Note: the PDK is modified. The flow below ran on IHP SG13G2 with a modified .lib file, in which the cells' delays, pin capacitances and power were randomly rescaled. The results are therefore not those of the original IHP SG13G2. The other PDK files (.lef, .gds, wire RC) are unchanged.

**config.mk**
```make
export PLATFORM = ihp-sg13g2
export DESIGN_NAME = fir_decim_rx
export DESIGN_NICKNAME = d
export VERILOG_FILES = /design/src/rtl/fir_decim_rx.sv
export SDC_FILE = /design/constraint.sdc
export NUM_CORES = 1
export LEC_CHECK = 0
export ABC_AREA = 1
export BUFFER_PORTS_ARGS = -buffer_cell sg13g2_buf_4
export CAP_MARGIN = 20
export CORE_ASPECT_RATIO = 0.5
export CORE_UTILIZATION = 50
export DETAILED_ROUTE_END_ITERATION = 12
export GPL_TIMING_DRIVEN = 0
export LIB_FILES = /design/modified/sg13g2_stdcell_typ_1p20V_25C.lib
export PLACE_DENSITY = 0.69
export RECOVER_POWER = 50
export REMOVE_ABC_BUFFERS = 1
export SLEW_MARGIN = 0
export SYNTH_ARGS = -nofsm -noshare
export SYNTH_HDL_FRONTEND = slang
export SYNTH_SLANG_ARGS = --single-unit
```
**constraint.sdc**
```tcl
create_clock -name clk -period 4 [get_ports clk]
set_clock_uncertainty 0.1 [all_clocks]
set_input_delay 1 -clock clk [delete_from_list [all_inputs] [get_ports clk]]
set_output_delay 1 -clock clk [all_outputs]
set_load 0.03 [all_outputs]
```
**src/rtl/fir_decim_rx.sv**
```systemverilog
// Receive-side matched 9-tap symmetric FIR with decimation by DECIM and a serial folded MAC.
// Build option: define FIR_RX_ROUND_EN for round-half-up output scaling; otherwise the result is truncated.
module fir_decim_rx #(
    parameter int DW_IN  = 18,
    parameter int DW_OUT = 18,
    parameter int DECIM  = 2,
    parameter int C0     = 7,
    parameter int C1     = 17,
    parameter int C2     = 32,
    parameter int C3     = 46,
    parameter int C4     = 52,
    parameter int SHIFT  = 8
) (
    input  logic              clk,
    input  logic              reset,
    input  logic [DW_IN-1:0]  din,
    input  logic              din_valid,
    output logic              din_ready,
    output logic [DW_OUT-1:0] dout,
    output logic              dout_valid,
    input  logic              dout_ready
);

    localparam int ACC_W = DW_IN + SHIFT + 1;
    localparam int PW    = (DECIM > 1) ? $clog2(DECIM) : 1;

`ifdef FIR_RX_ROUND_EN
    localparam logic [ACC_W-1:0] RND = ACC_W'(1) << (SHIFT - 1);
`else
    localparam logic [ACC_W-1:0] RND = '0;
`endif

    typedef enum logic [1:0] {IDLE, MAC, OUT} state_t;

    state_t             state_reg;
    state_t             state_next;
    logic [DW_IN-1:0]   x_reg [9];
    logic [PW-1:0]      phase_reg;
    logic [2:0]         k_reg;
    logic [ACC_W-1:0]   acc_reg;
    logic [7:0]         coef;
    logic [DW_IN:0]     pair;
    logic [ACC_W-1:0]   acc_sum;
    logic               accept;
    logic               decim_hit;

    assign din_ready = reset && (state_reg == IDLE);
    assign accept    = din_valid && din_ready;
    assign decim_hit = (phase_reg == PW'(DECIM - 1));

    // Folded tap: symmetric pairs share one coefficient, the centre tap stands alone.
    always_comb begin
        coef = '0;
        pair = '0;
        case (k_reg)
            3'd0: begin coef = 8'(C0); pair = {1'b0, x_reg[0]} + {1'b0, x_reg[8]}; end
            3'd1: begin coef = 8'(C1); pair = {1'b0, x_reg[1]} + {1'b0, x_reg[7]}; end
            3'd2: begin coef = 8'(C2); pair = {1'b0, x_reg[2]} + {1'b0, x_reg[6]}; end
            3'd3: begin coef = 8'(C3); pair = {1'b0, x_reg[3]} + {1'b0, x_reg[5]}; end
            3'd4: begin coef = 8'(C4); pair = {1'b0, x_reg[4]}; end
            default: begin coef = '0; pair = '0; end
        endcase
        acc_sum = acc_reg + (ACC_W'(coef) * ACC_W'(pair));
    end

    always_ff @(posedge clk or negedge reset) begin
        if (!reset) begin
            state_reg <= IDLE;
        end else begin
            state_reg <= state_next;
        end
    end

    always_comb begin
        state_next = state_reg;
        case (state_reg)
            IDLE: if (accept && decim_hit) state_next = MAC;
            MAC:  if (k_reg == 3'd4) state_next = OUT;
            OUT:  if (dout_ready) state_next = IDLE;
            default: state_next = IDLE;
        endcase
    end

    always_ff @(posedge clk or negedge reset) begin
        if (!reset) begin
            for (int i = 0; i < 9; i++) begin
                x_reg[i] <= '0;
            end
            phase_reg  <= '0;
            k_reg      <= '0;
            acc_reg    <= '0;
            dout       <= '0;
            dout_valid <= 1'b0;
        end else begin
            if (accept) begin
                x_reg[0] <= din;
                for (int i = 1; i < 9; i++) begin
                    x_reg[i] <= x_reg[i-1];
                end
                if (decim_hit) begin
                    phase_reg <= '0;
                    k_reg     <= '0;
                    acc_reg   <= '0;
                end else begin
                    phase_reg <= phase_reg + PW'(1);
                end
            end
            // The delay line is frozen during MAC because din_ready is low.
            if (state_reg == MAC) begin
                k_reg   <= k_reg + 3'd1;
                acc_reg <= acc_sum;
                if (k_reg == 3'd4) begin
                    dout       <= DW_OUT'((acc_sum + RND) >> SHIFT);
                    dout_valid <= 1'b1;
                end
            end
            if (state_reg == OUT && dout_ready) begin
                dout_valid <= 1'b0;
            end
        end
    end

endmodule

```
**ihp-sg13g2_excerpts/config.mk**
```make
# Excerpt of ihp-sg13g2/config.mk
# The design's config.mk overrides what is set with ?=.
export DONT_USE_CELLS += \
sg13g2_lgcp_1 \
sg13g2_sighold \
sg13g2_slgcp_1 \
sg13g2_dfrbp_2
export CORE_MARGIN ?= 17.5
export PLACE_DENSITY ?= 0.65
export MIN_ROUTING_LAYER    ?= Metal2
export MAX_ROUTING_LAYER    ?= Metal5
```
**ihp-sg13g2_excerpts/tech.lef**
```lef
# Excerpt of ihp-sg13g2/lef/sg13g2_tech.lef
LAYER Metal1
  TYPE ROUTING ;
  DIRECTION HORIZONTAL ;
  PITCH 0.42 ;
  WIDTH 0.16 ;
END Metal1
LAYER Metal2
  TYPE ROUTING ;
  DIRECTION VERTICAL ;
  PITCH 0.48 ;
  WIDTH 0.20 ;
END Metal2
LAYER Metal3
  TYPE ROUTING ;
  DIRECTION HORIZONTAL ;
  PITCH 0.42 ;
  WIDTH 0.20 ;
END Metal3
LAYER Metal4
  TYPE ROUTING ;
  DIRECTION VERTICAL ;
  PITCH 0.48 ;
  WIDTH 0.20 ;
END Metal4
LAYER Metal5
  TYPE ROUTING ;
  DIRECTION HORIZONTAL ;
  PITCH 0.42 ;
  WIDTH 0.20 ;
END Metal5
# Excerpt of ihp-sg13g2/lef/sg13g2_stdcell.lef
SITE CoreSite
  CLASS CORE ;
  SIZE 0.48 BY 3.78 ;
END CoreSite
```
**ihp-sg13g2_excerpts/setRC.tcl**
```tcl
# Excerpt of ihp-sg13g2/setRC.tcl
# Resistance in kohm and capacitance in pF, per um of wire. Final timing uses extracted values instead.
set_layer_rc -layer Metal2 -resistance 2.53519E-03 -capacitance 1.69121E-04
set_layer_rc -layer Metal3 -resistance 1.54329E-03 -capacitance 1.82832E-04
set_layer_rc -layer Metal4 -resistance 6.31424E-04 -capacitance 1.66454E-04
set_layer_rc -layer Metal5 -resistance 6.84051E-04 -capacitance 8.57431E-05
set_wire_rc -signal -resistance 2.07259E-03 -capacitance 1.73072E-04
set_wire_rc -clock -resistance 2.48603E-03 -capacitance 1.44812E-04
```
**ihp-sg13g2_excerpts/modified/cells.lib**
```liberty
/* Modified .lib (not the original IHP SG13G2 values) */
/* Excerpt of the modified library that the flow read. It holds, for a selection of cell families,
   the type with the most total area after synthesis (run 1). Some cells of the worst setup path
   after synthesis (run 1) are included. Delay tables are given for some arcs of that path, cut to
   the rows and columns near its slews and loads. Of an arc's conditions, only those that set its
   delay on the path are kept. The other tables are samples, cut to their first index points. Other
   cells, attributes and tables are omitted. */
/* /design/modified/sg13g2_stdcell_typ_1p20V_25C.lib (modified) */
library (sg13g2_stdcell_typ_1p20V_25C) {
  delay_model : table_lookup;
  capacitive_load_unit (1,pf);
  leakage_power_unit : "1pW";
  time_unit : "1ns";
  voltage_unit : "1V";
  nom_voltage : 1.2;
  power_lut_template (POWER_7x7ds1) {
    variable_1 : input_transition_time;
    variable_2 : total_output_net_capacitance;
  }
  lu_table_template (TIMING_DELAY_7x7ds1) {
    variable_1 : input_net_transition;
    variable_2 : total_output_net_capacitance;
  }
  power_lut_template (passive_POWER_7x1ds1) {
    variable_1 : input_transition_time;
  }
  cell (sg13g2_a21o_1) {
    area : 12.7008;
    cell_leakage_power : 182.04;
    pin (X) {
      direction : "output";
      function : "((A1*A2)+B1)";
      timing () {
        related_pin : "A1";
        timing_sense : positive_unate;
        timing_type : combinational;
        cell_rise (TIMING_DELAY_7x7ds1) {
          index_1 ("0.0186, 0.0966, 0.174");
          index_2 ("0.001, 0.0234");
          values ( \
            "0.121961, 0.228705", \
            "0.176131, 0.283063", \
            "0.214521, 0.323149" \
          );
        }
      }
    }
    pin (A1) {
      direction : "input";
      capacitance : 0.00250017;
      rise_capacitance : 0.00249318;
      fall_capacitance : 0.00250717;
    }
    pin (A2) {
      direction : "input";
      capacitance : 0.00258275;
      rise_capacitance : 0.00262328;
      fall_capacitance : 0.00254222;
    }
    pin (B1) {
      direction : "input";
      capacitance : 0.0024211;
      rise_capacitance : 0.00248028;
      fall_capacitance : 0.00236193;
    }
  }
  cell (sg13g2_and2_1) {
    area : 9.072;
    cell_leakage_power : 178.893;
    pin (X) {
      direction : "output";
      function : "(A*B)";
      timing () {
        related_pin : "A";
        timing_sense : positive_unate;
        timing_type : combinational;
        cell_rise (TIMING_DELAY_7x7ds1) {
          index_1 ("0.0186, 0.0966");
          index_2 ("0.001, 0.0234");
          values ( \
            "0.0735902, 0.149941", \
            "0.109321, 0.186752" \
          );
        }
      }
    }
    pin (A) {
      direction : "input";
      capacitance : 0.00266969;
      rise_capacitance : 0.00267159;
      fall_capacitance : 0.00266778;
    }
    pin (B) {
      direction : "input";
      capacitance : 0.00266293;
      rise_capacitance : 0.00271897;
      fall_capacitance : 0.00260688;
    }
  }
  cell (sg13g2_buf_8) {
    area : 23.5872;
    cell_leakage_power : 1080.6;
    pin (X) {
      direction : "output";
      function : "A";
      timing () {
        related_pin : "A";
        timing_sense : positive_unate;
        timing_type : combinational;
        cell_fall (TIMING_DELAY_7x7ds1) {
          index_1 ("0.0186, 0.0966");
          index_2 ("0.001, 0.1872, 0.312");
          values ( \
            "0.0844747, 0.172303, 0.220165", \
            "0.134265, 0.223714, 0.271657" \
          );
        }
      }
    }
    pin (A) {
      direction : "input";
      capacitance : 0.00813749;
      rise_capacitance : 0.00827341;
      fall_capacitance : 0.00800158;
    }
  }
  cell (sg13g2_dfrbpq_1) {
    area : 48.9888;
    cell_leakage_power : 954.665;
    pin (Q) {
      direction : "output";
      function : "IQ";
      timing () {
        related_pin : "CLK";
        timing_sense : non_unate;
        timing_type : rising_edge;
        cell_fall (TIMING_DELAY_7x7ds1) {
          index_1 ("0.0186, 0.0966, 0.174");
          index_2 ("0.001, 0.0234, 0.039");
          values ( \
            "0.192856, 0.261398, 0.304664", \
            "0.239868, 0.308566, 0.352004", \
            "0.271471, 0.340134, 0.383524" \
          );
        }
      }
    }
    pin (CLK) {
      direction : "input";
      capacitance : 0.00329592;
      rise_capacitance : 0.00353353;
      fall_capacitance : 0.00301871;
      internal_power () {
        rise_power (passive_POWER_7x1ds1) {
          index_1 ("0.0186, 0.0966");
          values ( \
            "0.0150236, 0.0144983" \
          );
        }
      }
    }
    pin (D) {
      direction : "input";
      capacitance : 0.00168935;
      rise_capacitance : 0.00167734;
      fall_capacitance : 0.00170137;
    }
    pin (RESET_B) {
      direction : "input";
      capacitance : 0.00605313;
      rise_capacitance : 0.00606494;
      fall_capacitance : 0.00604327;
    }
    ff (IQ,IQN) {
      clear : "RESET_B'";
      clocked_on : "CLK";
      next_state : "D";
    }
  }
  cell (sg13g2_inv_1) {
    area : 5.4432;
    cell_leakage_power : 91.9847;
    pin (Y) {
      direction : "output";
      function : "!(A)";
      timing () {
        related_pin : "A";
        timing_sense : negative_unate;
        timing_type : combinational;
        cell_rise (TIMING_DELAY_7x7ds1) {
          index_1 ("0.0186, 0.0966, 0.174");
          index_2 ("0.001, 0.0234, 0.039");
          values ( \
            "0.0312583, 0.129043, 0.194768", \
            "0.0605468, 0.193616, 0.26196", \
            "0.0751781, 0.244766, 0.32108" \
          );
        }
      }
    }
    pin (A) {
      direction : "input";
      capacitance : 0.00387106;
      rise_capacitance : 0.00394092;
      fall_capacitance : 0.00380121;
    }
  }
  cell (sg13g2_mux2_1) {
    area : 18.144;
    cell_leakage_power : 243.876;
    pin (X) {
      direction : "output";
      function : "(!S*A0)+(S*A1)";
      timing () {
        related_pin : "A0";
        timing_sense : positive_unate;
        timing_type : combinational;
        cell_rise (TIMING_DELAY_7x7ds1) {
          index_1 ("0.0186, 0.0966, 0.174");
          index_2 ("0.001, 0.0234");
          values ( \
            "0.074652, 0.141382", \
            "0.108209, 0.175254", \
            "0.131045, 0.198933" \
          );
        }
      }
    }
    pin (A0) {
      direction : "input";
      capacitance : 0.00330885;
      rise_capacitance : 0.00335938;
      fall_capacitance : 0.00325832;
    }
    pin (A1) {
      direction : "input";
      capacitance : 0.00343269;
      rise_capacitance : 0.00348301;
      fall_capacitance : 0.00338236;
    }
    pin (S) {
      direction : "input";
      capacitance : 0.00600987;
      rise_capacitance : 0.00606494;
      fall_capacitance : 0.0059548;
    }
  }
  cell (sg13g2_nand2_1) {
    area : 7.2576;
    cell_leakage_power : 154.367;
    pin (Y) {
      direction : "output";
      function : "!(A*B)";
      timing () {
        related_pin : "A";
        timing_sense : negative_unate;
        timing_type : combinational;
        cell_fall (TIMING_DELAY_7x7ds1) {
          index_1 ("0.0186, 0.0966, 0.174");
          index_2 ("0.001, 0.0234");
          values ( \
            "0.0274359, 0.112969", \
            "0.0481674, 0.150695", \
            "0.0598532, 0.18309" \
          );
        }
      }
      internal_power () {
        related_pin : "B";
        rise_power (POWER_7x7ds1) {
          index_1 ("0.0186, 0.0966");
          index_2 ("0.001, 0.0234, 0.039");
          values ( \
            "0.00249359, 0.0026822, 0.00265065", \
            "0.00229858, 0.00250818, 0.00251482" \
          );
        }
      }
    }
    pin (A) {
      direction : "input";
      capacitance : 0.00274163;
      rise_capacitance : 0.00278126;
      fall_capacitance : 0.00270201;
    }
    pin (B) {
      direction : "input";
      capacitance : 0.00282921;
      rise_capacitance : 0.00294123;
      fall_capacitance : 0.00271719;
    }
  }
  cell (sg13g2_nor2_1) {
    area : 7.2576;
    cell_leakage_power : 84.582;
    pin (Y) {
      direction : "output";
      function : "!(A+B)";
      timing () {
        related_pin : "A";
        timing_sense : negative_unate;
        timing_type : combinational;
        cell_rise (TIMING_DELAY_7x7ds1) {
          index_1 ("0.0186, 0.0966, 0.174");
          index_2 ("0.001, 0.0234");
          values ( \
            "0.0536933, 0.221334", \
            "0.0839816, 0.261171", \
            "0.100439, 0.295931" \
          );
        }
      }
    }
    pin (A) {
      direction : "input";
      capacitance : 0.00285824;
      rise_capacitance : 0.00283145;
      fall_capacitance : 0.00288503;
    }
    pin (B) {
      direction : "input";
      capacitance : 0.00274392;
      rise_capacitance : 0.0028132;
      fall_capacitance : 0.00267462;
    }
  }
  cell (sg13g2_o21ai_1) {
    area : 9.072;
    cell_leakage_power : 177.296;
    pin (Y) {
      direction : "output";
      function : "!((A1+A2)*B1)";
      timing () {
        related_pin : "A2";
        timing_sense : negative_unate;
        timing_type : combinational;
        cell_fall (TIMING_DELAY_7x7ds1) {
          index_1 ("0.0966, 0.174");
          index_2 ("0.001, 0.0234, 0.039");
          values ( \
            "0.056309, 0.151867, 0.210381", \
            "0.0677442, 0.177887, 0.239175" \
          );
        }
      }
      internal_power () {
        related_pin : "B1";
        rise_power (POWER_7x7ds1) {
          index_1 ("0.0186, 0.0966, 0.174");
          index_2 ("0.001, 0.0234, 0.039");
          values ( \
            "0.00236481, 0.00308194, 0.00307129", \
            "0.00215065, 0.00275236, 0.00280677", \
            "0.0023577, 0.00255036, 0.00274077" \
          );
        }
      }
    }
    pin (A1) {
      direction : "input";
      capacitance : 0.00367499;
      rise_capacitance : 0.00377596;
      fall_capacitance : 0.00357402;
    }
    pin (A2) {
      direction : "input";
      capacitance : 0.00364125;
      rise_capacitance : 0.00384502;
      fall_capacitance : 0.00343749;
    }
    pin (B1) {
      direction : "input";
      capacitance : 0.0034985;
      rise_capacitance : 0.00359659;
      fall_capacitance : 0.00340041;
    }
  }
  cell (sg13g2_or2_1) {
    area : 9.072;
    cell_leakage_power : 230.939;
    pin (X) {
      direction : "output";
      function : "(A+B)";
      timing () {
        related_pin : "A";
        timing_sense : positive_unate;
        timing_type : combinational;
        cell_rise (TIMING_DELAY_7x7ds1) {
          index_1 ("0.0186, 0.0966, 0.174");
          index_2 ("0.001, 0.0234");
          values ( \
            "0.0631307, 0.137022", \
            "0.104754, 0.179231", \
            "0.131597, 0.207048" \
          );
        }
      }
    }
    pin (A) {
      direction : "input";
      capacitance : 0.00286375;
      rise_capacitance : 0.00285279;
      fall_capacitance : 0.0028747;
    }
    pin (B) {
      direction : "input";
      capacitance : 0.00266466;
      rise_capacitance : 0.00272479;
      fall_capacitance : 0.00260451;
    }
  }
  cell (sg13g2_xor2_1) {
    area : 14.5152;
    cell_leakage_power : 269.833;
    pin (X) {
      direction : "output";
      function : "(A^B)";
      timing () {
        related_pin : "A";
        timing_sense : positive_unate;
        timing_type : combinational;
        when : "!B";
        cell_fall (TIMING_DELAY_7x7ds1) {
          index_1 ("0.0186, 0.0966");
          index_2 ("0.001, 0.0234");
          values ( \
            "0.107818, 0.183504", \
            "0.143396, 0.220329" \
          );
        }
      }
    }
    pin (A) {
      direction : "input";
      capacitance : 0.00666451;
      rise_capacitance : 0.00674383;
      fall_capacitance : 0.00658518;
    }
    pin (B) {
      direction : "input";
      capacitance : 0.00595731;
      rise_capacitance : 0.00605145;
      fall_capacitance : 0.00586316;
    }
  }
}
```
The following results are with the modified .lib, not the original.
## Word level (Yosys, flattened, before mapping)

Index checks and enable logic that the tools add are counted.

- Add/sub/neg operators: 7
- $mul: 1
- Eq/ne operators: 9
- Mux-type cells: 16
- Reduce and logical (&&, ||, !) cells: 14

Operator list:

| kind | number |
|---|---|
| one-hot mux 19 bit (5 select lines) | 1 |
| 2-to-1 mux 27 bit | 3 |
| adder 18 x 18 -> 19 bit | 4 |
| one-hot mux 6 bit (5 select lines) | 1 |
| adder 27 bit | 1 |
| multiplier 8 x 19 -> 27 bit | 1 |
| 2-to-1 mux 3 bit | 3 |
| nonzero test 2 bit | 4 |
| == test 3 x 2 -> 1 bit, second input constant | 2 |
| 2-to-1 mux 2 bit | 3 |
| one-hot mux 2 bit (3 select lines) | 1 |
| AND reduction 2 bit | 3 |
| logical AND 1 bit | 4 |
| 2-to-1 mux 1 bit | 4 |
| inequality test 2 bit, second input constant | 2 |
| adder 3 x 1 -> 3 bit, second input constant | 1 |
| == test 3 x 1 -> 1 bit, second input constant | 1 |
| == test 3 bit, second input constant | 1 |
| zero test 3 bit | 1 |
| AND reduction 3 bit | 1 |
| == test 2 x 1 -> 1 bit, second input constant | 1 |
| == test 2 bit, second input constant | 1 |
| zero test 2 bit | 1 |
| inequality test 2 x 1 -> 1 bit, second input constant | 1 |
| adder 1 bit, second input constant | 1 |

- Bits in registers: 214

## Logic depth before layout (Yosys ltp)

Gate-level depths: netlist (run 1).

- Depth in word-level cells: 6
- Depth in mapped cells: 56
- Gate-level depth less buffers: 52

## Worst setup path after synthesis (run 1)

Ideal clock, no wire load.

- Kind: reg-to-reg
- Start: register x_reg[56] (netlist bit)
- End: register acc_reg[23]
- Library setup time: 0.154 ns
- Data arrival time: 3.587 ns
- Setup slack: 0.159 ns
- Stages on the path, launching flop included: 45
- Period minus slack after synthesis: 3.841 ns
- Cells stage by stage: dfrbpq_1 -> buf_8 -> xor2_1 -> nand2_2 -> nand2_2 -> nand2_2 -> nand3_1 -> buf_8 -> nand2_1 -> nand2_1 -> nand3_1 -> buf_4 -> nand4_1 -> buf_8 -> nand2_1 -> nand3_1 -> nand2_1 -> nand2_2 -> (+9 left out) -> nand3_1 -> nand3b_1 -> buf_2 -> nand2_2 -> inv_1 -> nand2_2 -> nand3_1 -> nand2_2 -> nand3_1 -> nand2b_1 -> nand3_1 -> nand2_2 -> nand4_1 -> nand2_2 -> nand2_2 -> nand2_1 -> xor2_1 -> o21ai_1

- Longest elaborated chain between the ends: 5

RTL lines:

| element | RTL line | RTL |
|---|---|---|
| from (decl) | 37 | `logic [DW_IN-1:0] x_reg [9];` |
| from (signal, indexed assignment) | 98 | `x_reg[i] <= x_reg[i-1];` |
| adder 18 x 18 -> 19 bit | 59 | `3'd3: begin coef = 8'(C3); pair = {1'b0, x_reg[3]} + {1'b0, x_reg[5]}; end` |
| one-hot mux 19 bit (5 select lines) | 55 | `case (k_reg)` |
| multiplier 8 x 19 -> 27 bit | 63 | `acc_sum = acc_reg + (ACC_W'(coef) * ACC_W'(pair));` |
| adder 27 bit | 63 |  |
| 2-to-1 mux 27 bit | 109 | `if (state_reg == MAC) begin` |
| to (signal assigned) | 111 | `acc_reg <= acc_sum;` |
| to (decl) | 40 | `logic [ACC_W-1:0] acc_reg;` |

Every way passes these cells.
A chain may end at the register's enable or synchronous reset.

## Final worst setup path (run 1)

- Start: register k_reg[2]
- End: register dout[3]

- Longest elaborated chain between the ends: 4

RTL lines:

| element | RTL line | RTL |
|---|---|---|
| from (decl) | 39 | `logic [2:0] k_reg;` |
| from (signal assigned) | 110 | `k_reg <= k_reg + 3'd1;` |
| == test 3 bit (tied with other cells) | 55, 112 |  |
| one-hot mux 6 bit (5 select lines) or one-hot mux 19 bit (5 select lines) (tied branches) | 55 |  |
| multiplier 8 x 19 -> 27 bit | 63 |  |
| adder 27 bit | 63 |  |
| to (signal assigned) | 113 | `dout <= DW_OUT'((acc_sum + RND) >> SHIFT);` |
| to (decl) | 19 | `output logic [DW_OUT-1:0] dout,` |

Parallel ways exist; a longest one is shown, timed or not.

## Use of the excerpt's cells after synthesis (run 1)

Instances and area:

| cell type | number | total area (um^2) |
|---|---|---|
| dfrbpq_1 | 213 | 10,434.6 |
| nand2_1 | 894 | 6,488.3 |
| o21ai_1 | 223 | 2,023.1 |
| inv_1 | 320 | 1,741.8 |
| nor2_1 | 87 | 631.4 |
| buf_8 | 26 | 613.3 |
| mux2_1 | 23 | 417.3 |
| xor2_1 | 23 | 333.8 |
| a21o_1 | 12 | 152.4 |
| or2_1 | 5 | 45.4 |
| and2_1 | 4 | 36.3 |
| other types (20) | 898 | 8,872.3 |
| total | 2,728 | 31,790.0 |

## Cell delays on the worst setup path before layout (run 1)

Ideal clock, no wire load.

- Kind: reg-to-reg
- Clock arrival at the launching flip-flop: 0.0000 ns

Arc by arc:

| cell type | pins | edges | input transition (ns) | fanout | output load (pF) | cell delay (ns) |
|---|---|---|---|---|---|---|
| dfrbpq_1 | CLK -> Q | rise -> fall | 0.0000 | 1 | 0.0080 | 0.2031 |
| buf_8 | A -> X | fall -> fall | 0.0432 | 4 | 0.0147 | 0.1067 |
| xor2_1 | A -> X | fall -> fall | 0.0295 | 2 | 0.0081 | 0.1368 |
| nand2_2 | B -> Y | fall -> rise | 0.0840 | 3 | 0.0113 | 0.0575 |
| nand2_2 | A -> Y | rise -> fall | 0.0437 | 1 | 0.0052 | 0.0404 |
| nand2_2 | A -> Y | fall -> rise | 0.0299 | 4 | 0.0113 | 0.0353 |
| nand3_1 | A -> Y | rise -> fall | 0.0436 | 1 | 0.0080 | 0.0872 |
| buf_8 | A -> X | fall -> fall | 0.0844 | 4 | 0.0108 | 0.1312 |
| nand2_1 | A -> Y | fall -> rise | 0.0295 | 2 | 0.0056 | 0.0358 |
| nand2_1 | A -> Y | rise -> fall | 0.0445 | 1 | 0.0028 | 0.0415 |
| nand3_1 | B -> Y | fall -> rise | 0.0304 | 1 | 0.0037 | 0.0378 |
| buf_4 | A -> X | rise -> rise | 0.0346 | 4 | 0.0126 | 0.1192 |
| (+21 left out) | -- | -- | -- | -- | -- | -- |
| nand3_1 | A -> Y | rise -> fall | 0.0308 | 2 | 0.0079 | 0.0825 |
| nand2_2 | A -> Y | fall -> rise | 0.0874 | 2 | 0.0056 | 0.0414 |
| nand3_1 | A -> Y | rise -> fall | 0.0320 | 3 | 0.0082 | 0.0842 |
| nand2b_1 | B -> Y | fall -> rise | 0.0852 | 2 | 0.0054 | 0.0584 |
| nand3_1 | B -> Y | rise -> fall | 0.0449 | 2 | 0.0079 | 0.0954 |
| nand2_2 | A -> Y | fall -> rise | 0.0828 | 2 | 0.0055 | 0.0402 |
| nand4_1 | A -> Y | rise -> fall | 0.0312 | 1 | 0.0052 | 0.0868 |
| nand2_2 | A -> Y | fall -> rise | 0.0974 | 2 | 0.0113 | 0.0541 |
| nand2_2 | A -> Y | rise -> fall | 0.0434 | 2 | 0.0054 | 0.0407 |
| nand2_1 | A -> Y | fall -> rise | 0.0332 | 1 | 0.0060 | 0.0382 |
| xor2_1 | B -> X | rise -> rise | 0.0382 | 2 | 0.0077 | 0.1492 |
| o21ai_1 | A2 -> Y | rise -> fall | 0.1142 | 1 | 0.0017 | 0.0620 |

- Data arrival time: 3.5871 ns
- Required time: 3.7459 ns
- Setup slack: 0.1588 ns

The following results are with the modified .lib, not the original.
==> results of run 1 <==
==> kinds of logic (layout without fill, tap and decap cells) <==
logic type | Yosys count | after routing
AO/OA/AOI/OAI | 247 | 247
XOR/XNOR | 44 | 44
buffers and inverters | 487 | 814
flip-flops | 213 | 213
multiplexers | 23 | 23
AND/OR/NAND/NOR | 1714 | 1714
==> worst paths after layout <==
check                              start          to  slack [ns]  depth (start not counted)
worst max-delay path            k_reg[2]     dout[3]       -0.58                         42
worst min-delay path            dout[12]    dout[12]        0.24                          2
worst max register to register  k_reg[2]     dout[3]       -0.58                         42
worst min register to register  dout[12]    dout[12]        0.24                          2
max in group asynchronous          reset  x_reg[155]        0.99                          5
min in group asynchronous          reset    k_reg[2]        1.48                          2
==> routing by layer <==
| layer | vias to the layer above | wire [um] | GRT usage (%) |
|---|---|---|---|
| Metal3 | 486 | 33800 | 19.2 |
| Metal2 | 7851 | 32900 | 23.2 |
| Metal5 | - | 58 | 0 |
| Metal4 | 4 | 2640 | 0 |
| Metal1 | 9403 | - | - |
==> timing repair <==
| item | in CTS | in global routing |
|---|---|---|
| setup buffers | 214 | 83 |
| resized for setup | 159 | 60 |
| pin swaps | 131 | 88 |
| endpoints found under the setup margin | 131 | 62 |
==> per-stage QoR <==
step,cells,worst slack (ns)
6_report,3055,-0.585
5_1_grt,3055,-0.890
2_1_floorplan,2581,-5.61
3_3_place_gp,2622,-13.06
3_5_place_dp,2750,-1.79
4_1_cts,2982,-0.164
==> cell type report <==
type                            instances  area share (%)
Timing Repair Buffer                  440            10.7
Inverter                              340            5.56
Sequential cell                       213            29.3
Clock buffer                           34            4.25
Multi-Input combinational cell       2028            50.2
==> cells in the final DEF, fill, tap and decap left out, drive strengths merged <==
| cell | n |
|---|---|
| buf | 474 |
| nand4 | 10 |
| a21o | 12 |
| nand2b | 108 |
| a21oi | 10 |
| inv | 340 |
| dfrbpq | 213 |
| nor2b | 10 |
| mux2 | 23 |
| nor3 | 5 |
| nand2 | 1022 |
| and2 | 4 |
| or2 | 5 |
| nor2 | 100 |
| o21ai | 223 |
| nand3 | 409 |
| a22oi | 2 |
| xnor2 | 21 |
| xor2 | 23 |
| nand3b | 41 |
==> worst reg2reg max path, delay by kind of cell, from the launching register on <==
kind | cells | stage delay [ns]
simple gates | 22 | 1.71
flops | 1 | 0.31
buf+inv | 17 | 1.98
xor+xnor | 1 | 0.15
compound gates | 2 | 0.18
==> metrics, run 1 <==
status finished, violations left; violated checks negative setup slack; worst path bufs/invs 17; xor and xnor area share after synthesis 2.01%; via count 17700; Final Max Tran Viols 0; antenna violations before repair 0; Iter 0 DRT Violations 912; multi-input logic area roughly 0.018 sq mm; utilization after layout 57.7%; Taps Inserted 0; CTS tree built; first-pass GRT wire length approximately 110 mm; Final Critical Period 4.58 ns; Least-Margin Pin Slew between 0.5 and 0.6 ns; DIE AREA 0.0835 sq mm; Initial Util 51.3%; fraction of layout instances using a drive strength above 1 13.8%; final HPWL from detailed placement 52.4 mm; share of the synthesized area in the top cell type about 33%; slowest stage delay, CP around 0.31 ns; Area after DPL 0.0315 sq mm; num rows 46; pin count of the biggest net entering global routing 9; Mapped Area 0.0318 sq mm; RSZ-0062 raised after global routing true; # DRC 0; Hold/Removal Path Class flop to flop; slowest stage cell on the critical path dfrbpq_2; DRT Pass-1 Iters 5; final-layout fill cell count 3621; Tcrit/Tclk final 115%; Startpoint Class flop; Fin Setup TNS -15.78 ns; Most Frequent Cell on Critical Path buf_1; maximum net fanout on the critical path 4; Seq. cell area approximately 0.010 sq mm; max-cap violations 0; Peak Freq 218 MHz; Vias/cell 5.81; vias in the first global route approximately 17000; # diodes 0; CTS Buf Count 32; area leader, netlist dfrbpq_1; CP endpoint kind flop; top cells by area, synth dfrbpq_1 (33%), nand2_1 (20%), nand3_1 (12%); clock buffer depth 3; top-count cell post-synth nand2_1; core area 0.0619 sq mm; WL/cell approximately 23 um; total grt overflow 0; mux contribution to synthesized area between 1 and 1.5%; crit path DAT 4.68 ns; final hold violations 0; max-fanout violation count 0; Synth Area per Inst 11.7 sq um; H-tree depth 2; commonest cells in the netlist nand2_1 (894), nand3_1 (409), inv_1 (320), o21ai_1 (223), dfrbpq_1 (213); Seq cells post-synth 213; combinational family with the most area after synthesis simple AND/OR/NAND/NOR gates; final RePlAce weighted congestion 0.455; Simple-Gate Fraction of Synth Area 44.8%; hold_ws 0.236 ns; drt total wl 69.4 mm; Area growth, synth to finish 12.5%; clock root cell buf_16; Final setup viols 90; fin area 0.0358 sq mm; I/O Buffers 41; gr usage total 10.5%; Critical Path RT a little over 4 ns; clock transition at the registers of the reported paths 0.04 ns; post-synthesis compound-gate area fraction 7.20%; Nets 3077; fin worst setup slack -0.585 ns; post-synthesis cell count 2728; Synth cell types 31; ys flop type dfrbpq_1; total clock sinks 213; YS warnings 1; number of antenna-violating nets in the routed design 0; post-synthesis sequential area ratio about a third; # IOs 42; Top delay family on crit path buffers and inverters; Hold Buf Count CTS 0; DIE WIDTH just under 400 um; max reg flops 162; later-pin clock latency in the skew report 0.36 ns; Rel. slew slack roughly four fifths; die height 213 um; CP Class flop to flop
Power of run 1 is not shown: default switching activity piles up to over one toggle a cycle in this logic, so the estimate is an artifact.
==> inputs of run 2 (changes only) <==
- CORE_UTILIZATION: 50 -> 58
- PLACE_DENSITY: 0.69 -> 0.78
The following results are with the modified .lib, not the original.
==> run 2 against run 1 <==
Compared with the run above: critical path type unchanged; the flow still finishes with violations (negative setup slack); critical endpoint is now dout[17]; highest routed layer unchanged; cell count is 1.9% higher; design area is 1.3% higher; sequential cell count did not move.
==> metrics, run 2 (synthesis results as in run 1) <==
Initial Util 59.1% (+7.8 points); clock buffer depth 3 (unchanged); RSZ-0062 raised after global routing true; Metal4 wire length 5.04 mm (+91%); final RePlAce weighted congestion 0.451 (-0.83%); gr usage total 12.2% (+1.7 points); CTS tree built; Hold/Removal Path Class flop to flop; crit path DAT 4.56 ns (-0.12 ns); slowest stage delay, CP 0.29 ns (-0.02 ns); DIE AREA 0.0734 sq mm (-12%); Top delay family on crit path simple AND/OR/NAND/NOR gates; Critical Path RT 4.11 ns (about the same); CP endpoint kind flop; clock root cell buf_16; # IOs 42 (unchanged); fin area 0.0362 sq mm (+1.3%); # DRC 0 (unchanged); total clock sinks 213 (unchanged); Taps Inserted 0 (unchanged); CP Class flop to flop; final HPWL from detailed placement 50.5 mm (-3.5%); pin count of the biggest net entering global routing 9 (unchanged); CTS Buf Count 32 (unchanged); later-pin clock latency in the skew report 0.36 ns (about the same); final hold violations 0 (unchanged); slowest stage cell on the critical path dfrbpq_2; max reg flops 162 (unchanged); clock transition at the registers of the reported paths 0.04 ns (about the same); max-cap violations 0 (unchanged); total grt overflow 0 (unchanged); fraction of layout instances using a drive strength above 1 14.1% (+0.26 points); routed length on Metal2 32.9 mm (-0.10%); Peak Freq 225 MHz (+3.2%); die height 201 um (-6.0%); via count 18400 (+3.8%); Iter 0 DRT Violations 1072 (+18%); I/O Buffers 41 (unchanged); commonest non-fill, non-tap cell in the layout nand2_1; vias in the first global route 17400 (+2.5%); Tcrit/Tclk final 111% (-3.6 points); Area after DPL 0.0315 sq mm (+0.16%); Final Critical Period 4.44 ns (-0.144 ns); Final setup viols 78 (-13%); first-pass GRT wire length 109 mm (+2.2%); maximum net fanout on the critical path 4 (unchanged); num rows 43 (-6.5%); most frequent cells in the layout nand2_1 (813), buf_1 (414), nand3_1 (409), inv_1 (298), o21ai_1 (223); drt total wl 70.8 mm (+2.0%); Final Max Tran Viols 0 (unchanged); WL/cell 22.7 um (+0.14%); Metal3 WL 32.8 mm (-3.1%); number of antenna-violating nets in the routed design 0 (unchanged); max-fanout violation count 0 (unchanged); antenna violations before repair 0 (unchanged); Least-Margin Pin Slew 0.537 ns (-0.00641 ns); worst path bufs/invs 8 (-9); Nets 3134 (+1.9%); H-tree depth 2 (unchanged); Rel. slew slack 78.6% (+0.26 points); Fin Setup TNS -12.59 ns (+3.20 ns); core area 0.0538 sq mm (-13%); Area growth, synth to finish 13.9%; fin worst setup slack -0.441 ns (+0.144 ns); violated checks negative setup slack; Vias/cell 5.92 (+1.9%); Startpoint Class flop; status finished, violations left; DIE WIDTH 366 um (-6.5%); DRT Pass-1 Iters 5 (unchanged); # diodes 0 (unchanged)
[run 2: cell count changes in the layout (fill, tap and decap cells not counted), moves of 5 or more]
cell | previous run | this run
nand2_2 | 204 | 209
buf_4 | 29 | 38
nand2_1 | 818 | 813
buf_1 | 366 | 414
[run 2: repair_timing]
item	in CTS	in global routing
setup buffers	313	106
hold buffers	0	0
pin swaps	118	110
resized for setup	157	94
cloned	0	0
endpoints found under the setup margin	170	70
[run 2: metrics by stage]
step / instances / util, % / hold slack [ns] / worst slack (ns)
floorplan: 2581 / - / 0.224 / -5.61
global placement: 2622 / 56.9 / 0.228 / -12.81
detailed placement: 2757 / 58.7 / 0.231 / -2.14
CTS: 3093 / 66.7 / 0.244 / -0.124
global route: 3112 / 67.4 / 0.250 / -0.784
finish: 3112 / 67.4 / 0.236 / -0.441
[run 2: worst register-to-register path, delay by kind of cell (launching register included)]
family                 cells  stage delay [ns]
buffers and inverters      8             1.09
AND/OR/NAND/NOR           36             2.79
flip-flops                 1             0.29
[run 2: routing by layer]
metal	vias up	GRT usage (%)	part of all wire, %
Metal4	10	1.11	7.1
Metal1	9507	-	-
Metal5	-	0	0.17
Metal2	8189	27.7	46
Metal3	707	21.0	46
[run 2: layout make-up]
class	instances	area, sq um
repair buffers	497	4270
flip-flops and latches	213	10500
fillers	2753	17500
clock buffers	34	1520
inverters	340	1970
multi-input cells	2028	18000
[run 2: worst paths after layout]
kind | endpoint | startpoint | cells past startpoint | slack (ns)
hold / removal | dout[11] | dout[11] | 2 | 0.24
hold reg to reg | dout[11] | dout[11] | 2 | 0.24
setup reg to reg | dout[17] | k_reg[0] | 44 | -0.44
min in group asynchronous | x_reg[57] | reset | 2 | 1.51
max in group asynchronous | x_reg[11] | reset | 6 | 0.84
setup / recovery | dout[17] | k_reg[0] | 44 | -0.44
Power of run 2 is left out for the same reason.
==> inputs of run 3 (changes only) <==
- GPL_TIMING_DRIVEN: 0 -> not set
The following results are with the modified .lib, not the original.
==> run 3 against run 2 <==
Compared with the run above: the run still ends with negative setup slack unresolved; sequential cell count did not move; non-clock buffer count rose by 6; wire length fell by 10%; largest cell class unchanged; highest routed layer is now Metal4; clock-buffer cell count did not move.
==> metrics, run 3 (synthesis results as in run 1) <==
Worst R2R End dout[9]; Startpoint Class flop; later-pin clock latency in the skew report 0.36 ns (about the same); slowest stage cell on the critical path dfrbpq_2; fraction of layout instances using a drive strength above 1 11.9% (-2.2 points); violated checks negative setup slack; die height 201 um (unchanged); RSZ-0062 raised after global routing true; CP endpoint kind flop; clock buffer depth 3 (unchanged); CP Class flop to flop; Worst Setup SP x_reg[90]; DIE WIDTH 366 um (unchanged); status finished, violations left; I/O Buffers 41 (unchanged); drt total wl 63.6 mm (-10%); Rel. slew slack 80.9% (+2.4 points); Hold/Removal Path Class flop to flop; WL/cell 20.4 um (-10%); Area after DPL 0.0333 sq mm (+5.6%); Area growth, synth to finish 12.7%; core area 0.0538 sq mm (unchanged); final RePlAce weighted congestion 0.458 (+1.5%); total clock sinks 213 (unchanged); DIE AREA 0.0734 sq mm (unchanged); Critical Path RT 4.09 ns (-0.02 ns); Final Critical Period 4.21 ns (-0.227 ns); antenna violations before repair 0 (unchanged); Peak Freq 237 MHz (+5.4%); hold path start dout[13]; commonest non-fill, non-tap cell in the layout nand2_1; CTS tree built; gr usage total 11.2% (-1.1 points); pin count of the biggest net entering global routing 9 (unchanged); CTS Buf Count 32 (unchanged); reg2reg start x_reg[90]; number of antenna-violating nets in the routed design 0 (unchanged); clock transition at the registers of the reported paths 0.04 ns (about the same); # diodes 0 (unchanged); Least-Margin Pin Slew 0.478 ns (-0.0595 ns); max-cap violations 0 (unchanged); max reg flops 162 (unchanged); Tcrit/Tclk final 105% (-5.7 points); Final setup viols 19 (-76%); Fin Setup TNS -2.79 ns (+9.80 ns); worst reg2reg path depth 39 (-11%); vias in the first global route 17300 (-0.78%); num rows 43 (unchanged); Initial Util 59.1% (unchanged); first-pass GRT wire length 102 mm (-6.6%); placed insts 2982 (+8.2%); max-fanout violation count 0 (unchanged); maximum net fanout on the critical path 6 (+2); Vias/cell 5.64 (-4.7%); DRT Pass-1 Iters 5 (unchanged); reg-to-reg slack, setup -0.21 ns (+0.23 ns); Iter 0 DRT Violations 856 (-20%); fin area 0.0358 sq mm (-1.1%); clock root cell buf_16; crit path DAT 4.31 ns (-0.25 ns); WHS Path Cells 2 (unchanged); Top delay family on crit path simple AND/OR/NAND/NOR gates; Final Max Tran Viols 0 (unchanged); Worst Hold End dout[13]; final hold violations 0 (unchanged); H-tree depth 2 (unchanged); fin worst setup slack -0.214 ns (+0.227 ns); # DRC 0 (unchanged); slowest stage delay, CP 0.24 ns (-0.05 ns); final HPWL from detailed placement 50.4 mm (-0.28%); Nets 3140 (+0.19%); # IOs 42 (unchanged); via count 17600 (-4.5%); Taps Inserted 0 (unchanged); worst path bufs/invs 7 (-1); most frequent cells in the layout nand2_1 (834), buf_1 (448), nand3_1 (409), inv_1 (305), o21ai_1 (223); total grt overflow 0 (unchanged); pre-CTS setup slack -0.220 ns (+1.93 ns); Non-Filler Instances 3118 (+0.19%)
## run 3: cell count changes in the layout (fill, tap and decap cells not counted), moves of 5 or more
cell	change
buf_1	+34
buf_2	-5
buf_4	-12
buf_8	-9
dfrbpq_1	+10
dfrbpq_2	-10
inv_1	+7
inv_2	-8
nand2_1	+21
nand2_2	-21
## run 3: worst reg2reg max path, delay by kind of cell, from the launching register on
| family | cells | stage delay, ns |
|---|---|---|
| compound gates | 4 | 0.54 |
| flops | 1 | 0.24 |
| xor+xnor | 1 | 0.19 |
| buf+inv | 7 | 0.72 |
| simple gates | 27 | 2.27 |
## run 3: how the worst max path moves through the flow
stage / to / slack, ns / cells past startpoint
6_report: dout[9] / -0.21 / 39
2_1_floorplan: acc_reg[25] / -5.61 / 9
4_1_cts: dout[15] / -0.07 / 43
3_3_place_gp: dout[17] / -0.05 / 44
5_1_grt: acc_reg[23] / -0.64 / 44
3_5_place_dp: acc_reg[23] / -0.22 / 43
## run 3: layout make-up
cell class / count / area [sq um]
repair buffers: 503 / 3990
multi-input cells: 2028 / 17900
clock buffers: 34 / 1520
inverters: 340 / 1960
fillers: 2887 / 17900
flip-flops and latches: 213 / 10500
## run 3: per-stage QoR
stage | utilization (%) | hold WS (ns)
floorplan | - | 0.224
global placement | 61.9 | 0.227
detailed placement | 62.0 | 0.230
CTS | 66.3 | 0.244
global route | 66.7 | 0.250
finish | 66.7 | 0.236
## run 3: per-layer routing
| layer | vias up | routed length (um) | track usage (%) | share of wire [%] |
|---|---|---|---|---|
| Metal1 | 9518 | - | - | - |
| Metal2 | 7745 | 30500 | 24.5 | 48 |
| Metal3 | 317 | 31300 | 20.3 | 49 |
| Metal4 | 0 | 1780 | 0.0882 | 2.8 |
| Metal5 | - | 0 | 0 | 0 |
## run 3: repair_timing
action	in CTS	in global routing
hold buffers	0	0
gates resized for setup	56	69
setup endpoints to repair	17	31
setup buffers	82	28
pin swaps	79	74
Power of run 3 is left out for the same reason.
